## config.mk

```make
export PLATFORM = ihp-sg13g2
export DESIGN_NAME = regbank_wr_16_flat
export DESIGN_NICKNAME = d
export VERILOG_FILES = /design/src/rtl/regbank_wr_16_if.sv /design/src/rtl/regbank_wr_16.sv /design/src/flat_wrapper.sv
export SDC_FILE = /design/constraint.sdc
export NUM_CORES = 1
export LEC_CHECK = 0
export ABC_AREA = 1
export BUFFER_PORTS_ARGS = -buffer_cell sg13g2_buf_2
export CAP_MARGIN = 10
export CORE_MARGIN = 35
export CORE_UTILIZATION = 40
export DETAILED_ROUTE_END_ITERATION = 16
export GPL_ROUTABILITY_DRIVEN = 0
export GPL_TIMING_DRIVEN = 0
export PLACE_DENSITY_LB_ADDON = 0.1
export SLEW_MARGIN = 20
export SYNTH_ARGS = -nofsm -noshare
export SYNTH_HDL_FRONTEND = slang
export SYNTH_SLANG_ARGS = --single-unit
```

## constraint.sdc

```tcl
create_clock -name clk_i -period 9.5 [get_ports clk_i]
set_input_delay 0.95 -clock clk_i [delete_from_list [all_inputs] [get_ports clk_i]]
set_output_delay 0.95 -clock clk_i [all_outputs]
set_load 0.02 [all_outputs]
```

## src/rtl/regbank_wr_16_if.sv

```systemverilog
// Write-request channel of the 16-entry register bank.
// Valid/ready: a request transfers on a rising edge where wr_valid_i & wr_ready_o.
// While wr_valid_i is high and the request has not transferred, the master keeps
// wr_addr_i, wr_data_i and wr_be_i stable.
interface regbank_wr_16_if #(
  parameter int W = 32
);
  logic           wr_valid_i;
  logic           wr_ready_o;
  logic [3:0]     wr_addr_i;
  logic [W-1:0]   wr_data_i;
  logic [W/8-1:0] wr_be_i;

  modport master (
    output wr_valid_i,
    output wr_addr_i,
    output wr_data_i,
    output wr_be_i,
    input  wr_ready_o
  );

  modport slave (
    input  wr_valid_i,
    input  wr_addr_i,
    input  wr_data_i,
    input  wr_be_i,
    output wr_ready_o
  );
endinterface

```

## src/rtl/regbank_wr_16.sv

```systemverilog
// Write side of a 16-entry register bank: bytewise merged writes, per-entry dirty
// bits and a 16-cycle sequential clear sweep.
module regbank_wr_16 #(
  parameter int W       = 32,
  parameter bit ZERO_R0 = 1'b1
) (
  input  logic            clk_i,
  input  logic            rst_i,
  regbank_wr_16_if.slave  wr,
  input  logic            clr_req_i,
  output logic            clr_busy_o,
  output logic [16*W-1:0] regs_o,
  output logic [15:0]     dirty_o,
  output logic            dbg_state_o,
  output logic [3:0]      dbg_idx_o
);

  typedef enum logic {
    S_IDLE  = 1'b0,
    S_CLEAR = 1'b1
  } state_t;

  state_t         state_q, state_d;
  logic [3:0]     idx_q, idx_d;
  logic [W-1:0]   regs_q [16];
  logic [W-1:0]   regs_d [16];
  logic [15:0]    dirty_q, dirty_d;
  logic           wr_ready;
  logic           clr_busy;
  logic           r0_drop;

  assign r0_drop = ZERO_R0 && (wr.wr_addr_i == 4'd0);

  always_comb begin
    state_d  = state_q;
    idx_d    = idx_q;
    regs_d   = regs_q;
    dirty_d  = dirty_q;
    wr_ready = 1'b0;
    clr_busy = 1'b0;
    case (state_q)
      S_IDLE: begin
        // A clear request blocks the write channel in the same cycle it is seen.
        wr_ready = ~clr_req_i;
        if (clr_req_i) begin
          state_d = S_CLEAR;
          idx_d   = 4'd0;
        end else if (wr.wr_valid_i && !r0_drop) begin
          for (int k = 0; k < W/8; k++) begin
            if (wr.wr_be_i[k]) begin
              regs_d[wr.wr_addr_i][8*k +: 8] = wr.wr_data_i[8*k +: 8];
            end
          end
          if (|wr.wr_be_i) begin
            dirty_d[wr.wr_addr_i] = 1'b1;
          end
        end
      end
      S_CLEAR: begin
        clr_busy       = 1'b1;
        regs_d[idx_q]  = '0;
        dirty_d[idx_q] = 1'b0;
        if (idx_q == 4'd15) begin
          state_d = S_IDLE;
          idx_d   = 4'd0;
        end else begin
          idx_d = idx_q + 4'd1;
        end
      end
      default: begin
        state_d = S_IDLE;
        idx_d   = 4'd0;
      end
    endcase
  end

  always_ff @(posedge clk_i or posedge rst_i) begin
    if (rst_i) begin
      state_q <= S_IDLE;
      idx_q   <= 4'd0;
      dirty_q <= '0;
      for (int i = 0; i < 16; i++) begin
        regs_q[i] <= '0;
      end
    end else begin
      state_q <= state_d;
      idx_q   <= idx_d;
      dirty_q <= dirty_d;
      for (int i = 0; i < 16; i++) begin
        regs_q[i] <= regs_d[i];
      end
    end
  end

  for (genvar g = 0; g < 16; g++) begin : g_flat
    assign regs_o[g*W +: W] = regs_q[g];
  end

  assign wr.wr_ready_o = wr_ready;
  assign clr_busy_o    = clr_busy;
  assign dirty_o       = dirty_q;
  assign dbg_state_o   = state_q;
  assign dbg_idx_o     = idx_q;

endmodule

```

## src/flat_wrapper.sv

```systemverilog
// flat-port wrapper written by rule: the top's interface ports become plain ports
module regbank_wr_16_flat 
#(
  parameter int W       = 32,
  parameter bit ZERO_R0 = 1'b1
)
  (clk_i, rst_i, clr_req_i, clr_busy_o, regs_o, dirty_o, dbg_state_o, dbg_idx_o, wr_wr_valid_i, wr_wr_addr_i, wr_wr_data_i, wr_wr_be_i, wr_wr_ready_o);
  regbank_wr_16_if #(.W(W)) wr_i ();
  input  logic clk_i;
  input  logic rst_i;
  input  logic clr_req_i;
  output logic clr_busy_o;
  output logic [16*W-1:0] regs_o;
  output logic [15:0] dirty_o;
  output logic dbg_state_o;
  output logic [3:0] dbg_idx_o;
  input wire logic [$bits(wr_i.wr_valid_i)-1:0] wr_wr_valid_i;
  input wire logic [$bits(wr_i.wr_addr_i)-1:0] wr_wr_addr_i;
  input wire logic [$bits(wr_i.wr_data_i)-1:0] wr_wr_data_i;
  input wire logic [$bits(wr_i.wr_be_i)-1:0] wr_wr_be_i;
  output wire logic [$bits(wr_i.wr_ready_o)-1:0] wr_wr_ready_o;
  assign wr_i.wr_valid_i = wr_wr_valid_i;
  assign wr_i.wr_addr_i = wr_wr_addr_i;
  assign wr_i.wr_data_i = wr_wr_data_i;
  assign wr_i.wr_be_i = wr_wr_be_i;
  assign wr_wr_ready_o = wr_i.wr_ready_o;
  regbank_wr_16 #(.W(W), .ZERO_R0(ZERO_R0)) u_core (.clk_i(clk_i), .rst_i(rst_i), .wr(wr_i), .clr_req_i(clr_req_i), .clr_busy_o(clr_busy_o), .regs_o(regs_o), .dirty_o(dirty_o), .dbg_state_o(dbg_state_o), .dbg_idx_o(dbg_idx_o));
endmodule
```

Word level (Yosys, flattened, before mapping):

Cells that the tools add are included.

* register bits: 533
* output and inout port bits: 535
* logic and storage cells: 98
* bits of input ports: 44

* order comparisons: 8
* reduce and logical (&&, ||, !) cells: 10
* add/subtract/negate cells: 1
* eq/ne operators: 5
* muxes and demuxes: 46
* bitwise operators: 9

Operators with widths (count)
* $mux 512: 15
* $bwmux 512: 4
* $pmux 512 s2: 1
* $demux 32 s4: 5
* $and 512x512->512: 1
* $not 512->512: 1
* $mux 16: 4
* $mux 32: 2
* $pmux 16 s2: 1
* $mux 24: 1
* $and 16x16->16: 1
* $not 16->16: 1
* $or 16x16->16: 1
* $ge 5x5->1 const B: 2
* $lt 4x5->1 const B: 2
* $lt 5x1->1 const B: 2
* $not 4->5: 2
* $demux 1 s4: 2
* $ge 4x1->1 const B: 2
* $mux 4: 2
* $mux 8: 1
* $pmux 4 s2: 1
* $mux 1: 6
* $logic_and 1x1->1: 5
* other kinds (11): 14

Logic depth before layout (Yosys ltp):

Gate-level depths: netlist of the first run.

* word-level depth: 25
* depth in mapped cells: 11
* gate-level depth less buffers: 8

Worst setup path after synthesis of the first run:

OpenSTA, ideal clock, no wires.

* kind: input-to-output
* start point: input port clr_req_i
* end point: output port wr_wr_ready_o
* data required time: 8.550 ns
* buffers on the path: 0
* data arrival time: 1.146 ns
* stages on the path: 1
* setup slack: 7.404 ns
* cells stage by stage: nor2_1

* word-level cells in the longest chain between the ends: 2

Ends and longest elaborated chain
* start: declaration: line flat_wrapper.sv:11 `input logic clr_req_i;`
* $not 1->1: line regbank_wr_16.sv:44 `wr_ready = ~clr_req_i;`
* $mux 1: line regbank_wr_16.sv:41 `case (state_q)`
* end: declaration: line flat_wrapper.sv:21 `output wire logic [$bits(wr_i.wr_ready_o)-1:0] wr_wr_ready_o;`

Every way passes these cells.

Worst setup path after layout of the first run:

* start point: register u_core.state_q, in the netlist u_core.dbg_state_o
* end point: register u_core.regs_q (netlist bit u_core.regs_o[328])

* word-level cells in the longest chain between the ends: 3
* elaborated cells on any way between the ends: 5
* classes of those cells: 2 x eq/ne; 1 x mux; 1 x bitwise; 1 x reduce/logical

Ends and longest elaborated chain
* start: declaration: line regbank_wr_16.sv:23 `state_t state_q, state_d;`
* start signal: assignment: line regbank_wr_16.sv:86 `state_q <= state_d;`
* $not 1->1: line regbank_wr_16.sv:41
* $ne 2x1->1 (no line) / $ne 2x2->1 (equally long branches)
* $reduce_and 2->1 (no line)
* end signal: indexed assignment: line regbank_wr_16.sv:90 `regs_q[i] <= regs_d[i];`
* end: declaration: line regbank_wr_16.sv:25 `logic [W-1:0] regs_q [16];`

Parallel ways exist; a longest one is shown, timed or not.
A chain may end at the register's enable or synchronous reset.

==> flow_summary.yaml, run 1 <==
timing:
  fmax_mhz: 355
  min_period_over_period: 0.296
  slew_headroom: 0.780
  final_hold_viol_count: 0
  worst_pin_slew_ns: 0.553
  fin_setup_tns_ns: 0
  skew_ns: 0.0118
  fanout_violations: 1
  slew_viol_final: 0
  rsz0062_at_grt: "false"
  finalCriticalPeriod_ns: 2.82
  setup_viol: 0
worst_setup_path:
  crit_required_ns: 9.73
  reg2reg_depth: 13
  r2r-end: "u_core.regs_o[328]$_DFFE_PP0P_"
  cp_max_fo: 8
  critPathKind: "flop to flop"
  critical_path.startpoint_type: "flop"
  reg2reg_slack_ns: 6.68
  crit_path_end_kind: "flop"
  crit_arrival_ns: 3.04
  crit_path_start: "u_core.dbg_state_o$_DFF_PP0_"
  r2r_start: "u_core.dbg_state_o$_DFF_PP0_"
route:
  route.detailed.drc: 0
  ant_nets: 0
  routed-wl-metal4_um: 10400
  first_pass_iters: 5
  dr.max_layer_used: "Metal5"
  viasPerCell: 6.12
  wl_metal3_um: 110000
  initialDrtViolationCount: 2484
  metal2Wirelength_um: 106000
  drt-wirelength-per-cell_um: 40.9
  wirelength_um: 226000
  num_vias: 33800
run:
  maxCapViolations: 0
place:
  dp_hpwl_um: 183000
  port_buffers: 574
floorplan:
  die_h_um: 461
  dieArea_um2: 212000
  rows: 102
  initial_utilization: 0.406
  pin_count: 579
  tap_cells: 0
  die_w_um: 461
  core_um2: 150000
power_and_ir_drop:
  peakVddDrop_v: 0.00680
  total_leakage_power_nw: 5270
  power.density_nw_per_um2: 137
clock_network:
  cts_resized: 0
  cts_setup_buffers: 0
  cts_buffers: 84
  clk_root_buffer_cell: "buf_16"
  clock_latency_ns: 0.35
  cts_tree: "built"
  cts.sinks: 533
  cts_buffer_depth: 3
  hold_buffers: 0
  clkTransAtPathRegs_ns: 0.03
  htreeDepth: 4
finish:
  final_core_util: 0.488
  area.sequential_um2: 26100
  fillerInstances: 9124
  area_delta_synth_final_pct: 20.4
  layout-drive-gt1-share: 0.239
  nets: 5554
  multi_input_area_um2: 27700
yosys:
  avgSynthCellArea_um2: 13.7
  yosysSeqAreaShare: 0.428
  synth_cells: 4465
  synth_top_area_frac: 0.428
  ys.flop_type: "dfrbpq_1"
  yosys_warnings: 1
  synth_cell_type_count: 20
  synth_area_leader_cell: "dfrbpq_1"
  syn-num-nets: 4509
  synth_seq_cells: 533
  synthTopCellsByArea: "dfrbpq_1, nand2_1, nand3_1, buf_4, buf_8"
  syn-cell-area_um2: 61100
global_route:
  globalRouteOverflowTotal: 0
  grt_util_all_layers: 0.133
  grt_pass1_wl_um: 303000
  antenna_found_initial: 12
  grt_max_degree: 17
  grt_pass1_vias: 32400
hold_path:
  min_path_type: "flop to flop"
  hold_end: "u_core.regs_o[14]$_DFFE_PP0P_"
  holdPathStages: 1
  hold_start: "u_core.regs_o[14]$_DFFE_PP0P_"
outcome:
  violations: "max-fanout violations"
  status: "finished, violations left"
critical path, stage by stage, from the launching register on:
cell and delay (ns):
dfrbpq_1 0.26, buf_4 0.17, buf_8 0.09, buf_1 0.26, nor2_1 0.12, inv_1 0.07, buf_8 0.08, buf_1 0.24
buf_8 0.17, buf_1 0.42, buf_2 0.29, buf_1 0.28, nand3_1 0.17, nand2_2 0.06
cell families after synthesis:
group / share of synthesized area
compound gates: 0.00630
flops: 0.428
buf+inv: 0.119
simple gates: 0.447
flip-flops by register name, indices dropped and copies added (netlist names):
signal / cells
u_core.dbg_idx_o: 4
u_core.dbg_state_o: 1
u_core.dirty_o: 16
u_core.regs_o: 512
cell usage in the layout (no fill, tap or decap):
cell / Yosys / final
o21ai_1: 24 / 24
buf_8: 100 / 101
nor2_1: 22 / 22
nand3_1: 677 / 677
buf_1: 9 / 394
buf_4: 173 / 173
inv_1: 21 / 20
buf_16: 18 / 115
nand2b_1: 257 / 257
nor3_1: 7 / 7
a21o_1: 1 / 1
buf_2: 136 / 710
nand2_1: 2182 / 2182
nor2b_1: 66 / 66
nand2_2: 175 / 175
inv_4: 3 / 3
dfrbpq_1: 533 / 533
antennanp: 0 / 1
a21oi_1: 17 / 17
inv_2: 21 / 22
nor2_2: 23 / 23
cells in the mapped netlist (21+ instances only):
| library cell | count |
|---|---|
| nand2_1 | 2182 |
| nand3_1 | 677 |
| dfrbpq_1 | 533 |
| nand2b_1 | 257 |
| nand2_2 | 175 |
| buf_4 | 173 |
| buf_2 | 136 |
| buf_8 | 100 |
| nor2b_1 | 66 |
| o21ai_1 | 24 |
| nor2_2 | 23 |
| nor2_1 | 22 |
| inv_1 | 21 |
| inv_2 | 21 |
power by group:
group	internal [mW]	switching, mW
sequential	3.86	0.291
clock	1.49	0.779
combinational	1.36	2.26
total	6.70	3.33
worst max path at each step:
stage | to | slack, ns | cells after the start
global route | u_core.regs_o[296]$_DFFE_PP0P_ | 6.55 | 13
floorplan | u_core.dbg_idx_o[0]$_DFFE_PP0P_ | 3.84 | 1
global placement | u_core.regs_o[214]$_DFFE_PP0P_ | 1.13 | 2
CTS | u_core.regs_o[299]$_DFFE_PP0P_ | 6.78 | 13
detailed placement | u_core.regs_o[269]$_DFFE_PP0P_ | 6.56 | 11
finish | u_core.regs_o[328]$_DFFE_PP0P_ | 6.68 | 13
through the flow:
step                      total power [mW]  setup slack (ns)  instances  hold slack [ns]  area (um^2)
final                                 10.0              6.68       5523            0.269        73500
after global routing                  10.4              6.55       5522            0.278        73500
after CTS                             10.0              6.78       5522            0.273        73500
after detailed placement              7.79              6.56       5424            0.264        69100
after global placement                7.65              1.13       5039            0.264        66300
after floorplan                       6.26              3.84       4465            0.320        61100
cell type report:
type,instances,share of cell area
diodes,1,0.0000741
multi-input cells,3451,0.376
flip-flops and latches,533,0.355
plain buffers,436,0.0950
inverters,45,0.00410
clock buffers,98,0.0602
repair buffers,959,0.109
metal layers:
metal / global-route usage / vias up
Metal4: 0.00321 / 38
Metal1: - / 16400
Metal3: 0.234 / 1106
Metal5: 0 / -
Metal2: 0.301 / 16200
Note: power is estimated with default switching activity, not from simulation.
==> inputs of run 2 (changes only) <==
--- a/config.mk
+++ b/config.mk
@@ -5,7 +5,7 @@
 export SDC_FILE = /design/constraint.sdc
 export NUM_CORES = 1
 export LEC_CHECK = 0
-export ABC_AREA = 1
+export ABC_AREA = 0
 export BUFFER_PORTS_ARGS = -buffer_cell sg13g2_buf_2
 export CAP_MARGIN = 10
 export CORE_MARGIN = 35
==> constraint.sdc (replaced) <==
create_clock -name clk_i -period 2.55 [get_ports clk_i]
set_input_delay 0.255 -clock clk_i [delete_from_list [all_inputs] [get_ports clk_i]]
set_output_delay 0.255 -clock clk_i [all_outputs]
set_load 0.02 [all_outputs]
==> run 2 against run 1 <==
  * The flow still finishes with violations (max-fanout violations)
  * Hold slack got worse by 0.14 ns
  * Clock-buffer cell count stayed put
  * Non-clock buffer count decreased by 452
  * Combinational power is 2% lower
  * Largest cell class is now sequential cells
  * Largest power group unchanged
  * Highest routed layer unchanged
==> flow_summary.yaml, run 2 <==
outcome:
  status: "finished, violations left"
  violations: "max-fanout violations"
timing:
  setup_viol: 0
  slew_viol_final: 0
  slew_headroom: 0.693
  setup_slack_ns: 0.474
  skew_ns: 0.0203
  finalCriticalPeriod_ns: 2.08
  fanout_violations: 1
  final_hold_viol_count: 0
  whs_ns: 0.131
  min_period_over_period: 0.814
  fin_setup_tns_ns: 0
  fmax_mhz: 482
  rsz0062_at_grt: "false"
  worst_pin_slew_ns: 0.771
yosys:
  synth_comb_area_leader: "compound AO/OA/AOI/OAI gates"
  yosysSeqAreaShare: 0.640
  synth_xor_area_frac: 0.00107
  synth_area_leader_cell: "dfrbpq_1"
  ys.flop_type: "dfrbpq_1"
  synth_top_area_frac: 0.640
  synthTopCellsByArea: "dfrbpq_1, a21o_1, nor2_1, nor3_1, a21oi_2"
  synth_cells: 1931
  synthMuxAreaShare: 0.000445
  synth_cell_type_count: 33
  synth-compound-area-share: 0.174
  syn-cell-area_um2: 40800
  synth_seq_cells: 533
  yosysMostFrequentCell: "dfrbpq_1"
  syn-num-nets: 1975
  avgSynthCellArea_um2: 21.1
  yosys.area_share.simple: 0.139
  synth_commonest_cells: "dfrbpq_1, a21o_1, nor2_1"
  yosys_warnings: 1
place:
  dpl.cell_count: 2715
  placed_cell_area_um2: 47500
  port_buffers: 574
  place_ws_ns: 0.489
  dp_hpwl_um: 111000
floorplan:
  core_um2: 100000
  rows: 83
  die_h_um: 389
  dieArea_um2: 152000
  die_w_um: 389
  pin_count: 579
  tap_cells: 0
  initial_utilization: 0.407
global_route:
  use_metal4: 0.00123
  globalRouteOverflowTotal: 0
  grt_pass1_wl_um: 184000
  grt_util_all_layers: 0.112
  grtUsagemetal2: 0.270
  top_usage_layer: "Metal2"
  grt_pass1_vias: 19200
  grt_max_degree: 17
  metal3_usage: 0.185
  antenna_found_initial: 0
worst_setup_path:
  crit_path_end_kind: "flop"
  critPathKind: "flop to flop"
  crit_required_ns: 2.78
  critical_path.startpoint_type: "flop"
  cp_max_fo: 8
  crit_arrival_ns: 2.30
finish:
  fin_cells: 2820
  layout-drive-gt1-share: 0.323
  layout_commonest_cell: "buf_2"
  area_delta_synth_final_pct: 27.7
  stdcell_area_um2: 52100
  nets: 2852
  final_core_util: 0.520
  final_cell_mix: "buf_2, dfrbpq_1, a21o_1"
  largest_register_ffs: 512
  antenna_cells: 0
route:
  first_pass_iters: 5
  num_vias: 18200
  drt-wirelength-per-cell_um: 48.0
  initialDrtViolationCount: 990
  ant_nets: 0
  route.detailed.drc: 0
  viasPerCell: 6.46
  wirelength_um: 135000
clock_network:
  cts_buffer_depth: 3
  hold_buffers: 0
  cts_buffers: 84
  clk_root_buffer_cell: "buf_16"
  clkTransAtPathRegs_ns: 0.03
  clock_latency_ns: 0.35
  cts_resized: 0
  cts_setup_buffers: 0
  htreeDepth: 4
  cts_tree: "built"
  cts.sinks: 533
power_and_ir_drop:
  power.density_nw_per_um2: 469
  total_power_mw: 24.4
  peakVddDrop_v: 0.0144
  total_leakage_power_nw: 3370
hold_path:
  min_path_type: "input port to flop"
run:
  maxCapViolations: 0
==> run 2: layout make-up <==
cell class              instances  area, um^2
multi-input cells            1226       12800
inverters                      20         122
flip-flops and latches        533       26100
clock buffers                  98        4420
plain buffers                 152        1740
repair buffers                791        6850
fillers                      5514       48100
==> run 2: worst paths after layout <==
check	start	to	slack (ns)	cells past startpoint
max	u_core.dbg_state_o$_DFF_PP0_	u_core.regs_o[10]$_DFFE_PP0P_	0.47	8
max in group asynchronous	rst_i	u_core.regs_o[156]$_DFFE_PP0P_	1.01	8
min reg2reg	u_core.regs_o[23]$_DFFE_PP0P_	u_core.regs_o[23]$_DFFE_PP0P_	0.27	1
min in group asynchronous	rst_i	u_core.regs_o[172]$_DFFE_PP0P_	0.56	4
max reg2reg	u_core.dbg_state_o$_DFF_PP0_	u_core.regs_o[10]$_DFFE_PP0P_	0.47	8
min	wr_wr_addr_i[0]	u_core.dirty_o[7]$_DFFE_PP0P_	0.13	3
==> run 2: worst max-delay path, stage by stage (launching register included) <==
cell,delay (ns)
dfrbpq_1,0.26
buf_8,0.13
buf_8,0.07
buf_1,0.20
nand2b_2,0.18
nor4_2,0.62
buf_8,0.23
buf_1,0.18
nor2b_1,0.06
==> run 2: report_power, final <==
group	internal [mW]	switching [mW]
sequential	12.4	0.252
combinational	1.13	2.42
clock	5.55	2.69
total	19.0	5.36
==> run 2: cell families (layout without fill, tap and decap cells) <==
kind of cell / Yosys count / after routing
simple gates: 660 / 660
buf+inv: 172 / 1061
flops: 533 / 533
compound gates: 562 / 562
xor+xnor: 3 / 3
mux: 1 / 1
==> run 2: metal layers <==
metal	wire (um)	part of all wire
Metal3	61900	0.46
Metal4	2530	0.019
Metal2	70800	0.52
Metal5	32	0.00024
==> inputs of run 3 (changes only) <==
--- a/config.mk
+++ b/config.mk
@@ -5,7 +5,7 @@
 export SDC_FILE = /design/constraint.sdc
 export NUM_CORES = 1
 export LEC_CHECK = 0
-export ABC_AREA = 0
+export ABC_AREA = 1
 export BUFFER_PORTS_ARGS = -buffer_cell sg13g2_buf_2
 export CAP_MARGIN = 10
 export CORE_MARGIN = 35
==> constraint.sdc (replaced) <==
create_clock -name clk_i -period 2.02 [get_ports clk_i]
set_input_delay 0.202 -clock clk_i [delete_from_list [all_inputs] [get_ports clk_i]]
set_output_delay 0.202 -clock clk_i [all_outputs]
set_load 0.02 [all_outputs]
==> run 3 against run 2 <==
  * The run still ends with max-fanout violations unresolved
  * Final area is 41% higher
  * Fmax grew 5.4%
  * Wire length up 67%
  * Largest power group unchanged
  * Critical endpoint is now u_core.regs_o[436]$_DFFE_PP0P_
  * Global-route usage up 2.1 points
  * Hold slack better by 0.087 ns
==> flow_summary.yaml, run 3 (synthesized netlist as in run 1, its figures left out) <==
outcome:
  status: "finished, violations left"
  violations: "max-fanout violations"
finish:
  antenna_cells: 0
  fin_cells: 5521
  area.sequential_um2: 26100
  largest_register_ffs: 512
  fillerInstances: 9102
  area_delta_synth_final_pct: 20.5
  layout-drive-gt1-share: 0.246
  final_core_util: 0.489
  layout_commonest_cell: "nand2_1"
  final_cell_mix: "nand2_1, buf_2, nand3_1"
  nets: 5553
  stdcell_area_um2: 73600
  multi_input_area_um2: 27700
worst_setup_path:
  critPathKind: "flop to flop"
  crit_arrival_ns: 2.19
  crit_chain: "buf_4 > nor2_1 > inv_1 > buf_4 > buf_1 > buf_4 > buf_4 > buf_2 > buf_1 > nand3_1 > nand2_1"
  crit_path_end_kind: "flop"
  critical_path.max_stage_delay_ns: 0.25
  critical_path.startpoint_type: "flop"
  cp_max_fo: 8
  cp_slowest_cell: "buf_1"
  timing.critical_path.mode_cell: "buf_4"
  crit_required_ns: 2.24
route:
  num_vias: 33700
  ant_nets: 0
  viasPerCell: 6.11
  route.detailed.drc: 0
  wirelength_um: 226000
  initialDrtViolationCount: 2370
  drt-wirelength-per-cell_um: 41.0
  first_pass_iters: 5
floorplan:
  die_w_um: 461
  tap_cells: 0
  core_um2: 150000
  pin_count: 579
  initial_utilization: 0.406
  die_h_um: 461
  dieArea_um2: 212000
  rows: 102
timing:
  rsz0062_at_grt: "false"
  fanout_violations: 1
  fmax_mhz: 508
  finalCriticalPeriod_ns: 1.97
  setup_slack_ns: 0.0514
  worst_pin_slew_ns: 0.513
  slew_headroom: 0.795
  setup_viol: 0
  slew_viol_final: 0
  min_period_over_period: 0.975
  final_hold_viol_count: 0
  skew_ns: 0.0188
clock_network:
  clkTransAtPathRegs_ns: 0.03
  cts_setup_buffers: 0
  cts_buffers: 84
  clock_latency_ns: 0.36
  cts_tree: "built"
  clk_root_buffer_cell: "buf_16"
  cts_buffer_depth: 3
  cts.sinks: 533
  htreeDepth: 4
  hold_buffers: 0
place:
  dpl.cell_count: 5423
  dp_hpwl_um: 183000
  place_ws_ns: -0.451
  port_buffers: 574
  placed_cell_area_um2: 69100
global_route:
  grt_pass1_vias: 32200
  antenna_found_initial: 11
  globalRouteOverflowTotal: 0
  grt_util_all_layers: 0.133
  grt_max_degree: 17
  grt_pass1_wl_um: 303000
power_and_ir_drop:
  total_leakage_power_nw: 5270
  power.density_nw_per_um2: 642
  total_power_mw: 47.3
  peakVddDrop_v: 0.0358
run:
  maxCapViolations: 0
hold_path:
  min_path_type: "input port to flop"
-- run 3: timing repair --
item,4_1_cts,5_1_grt
endpoints found under the hold margin,0,0
resized for setup,23,20
pin swaps,0,3
endpoints found under the setup margin,352,271
-- run 3: final cells by class --
cell class,count,share of cell area
plain buffers,436,0.0950
flip-flops and latches,533,0.355
repair buffers,958,0.110
inverters,45,0.00424
multi-input cells,3451,0.376
clock buffers,98,0.0601
-- run 3: worst paths after layout --
| check | cells past startpoint | startpoint | slack (ns) | to |
|---|---|---|---|---|
| max in group asynchronous | 7 | rst_i | 0.64 | u_core.regs_o[171]$_DFFE_PP0P_ |
| max | 11 | u_core.dbg_state_o$_DFF_PP0_ | 0.05 | u_core.regs_o[436]$_DFFE_PP0P_ |
| max reg2reg | 11 | u_core.dbg_state_o$_DFF_PP0_ | 0.05 | u_core.regs_o[436]$_DFFE_PP0P_ |
| min | 3 | clr_req_i | 0.22 | u_core.dbg_state_o$_DFF_PP0_ |
| min reg2reg | 1 | u_core.regs_o[27]$_DFFE_PP0P_ | 0.27 | u_core.regs_o[27]$_DFFE_PP0P_ |
| min in group asynchronous | 4 | rst_i | 0.45 | u_core.regs_o[69]$_DFFE_PP0P_ |
-- run 3: per-stage QoR --
stage          TNS [ns]  hold slack, ns
5_1_grt               0           0.168
6_report              0           0.218
3_5_place_dp     -62.89           0.265
2_1_floorplan         0           0.320
4_1_cts               0           0.140
3_3_place_gp    -187.35           0.264
-- run 3: metal layers --
layer,part of all wire,GRT usage,wire length [um]
Metal4,0.049,0.00612,11000
Metal3,0.48,0.232,109000
Metal2,0.47,0.300,105000
Metal5,0.0025,0.00110,559
-- run 3: power by group --
group	switching, mW	internal [mW]	total (mW)
registers	1.38	18.1	19.5
logic	10.7	6.42	17.1
clock network	3.68	7.01	10.7
total	15.7	31.6	47.3
-- run 3: critical path: cells and delay by family, from the launching register on --
family | cells | cell delay (ns)
buf+inv | 8 | 1.35
flops | 1 | 0.23
simple gates | 3 | 0.26
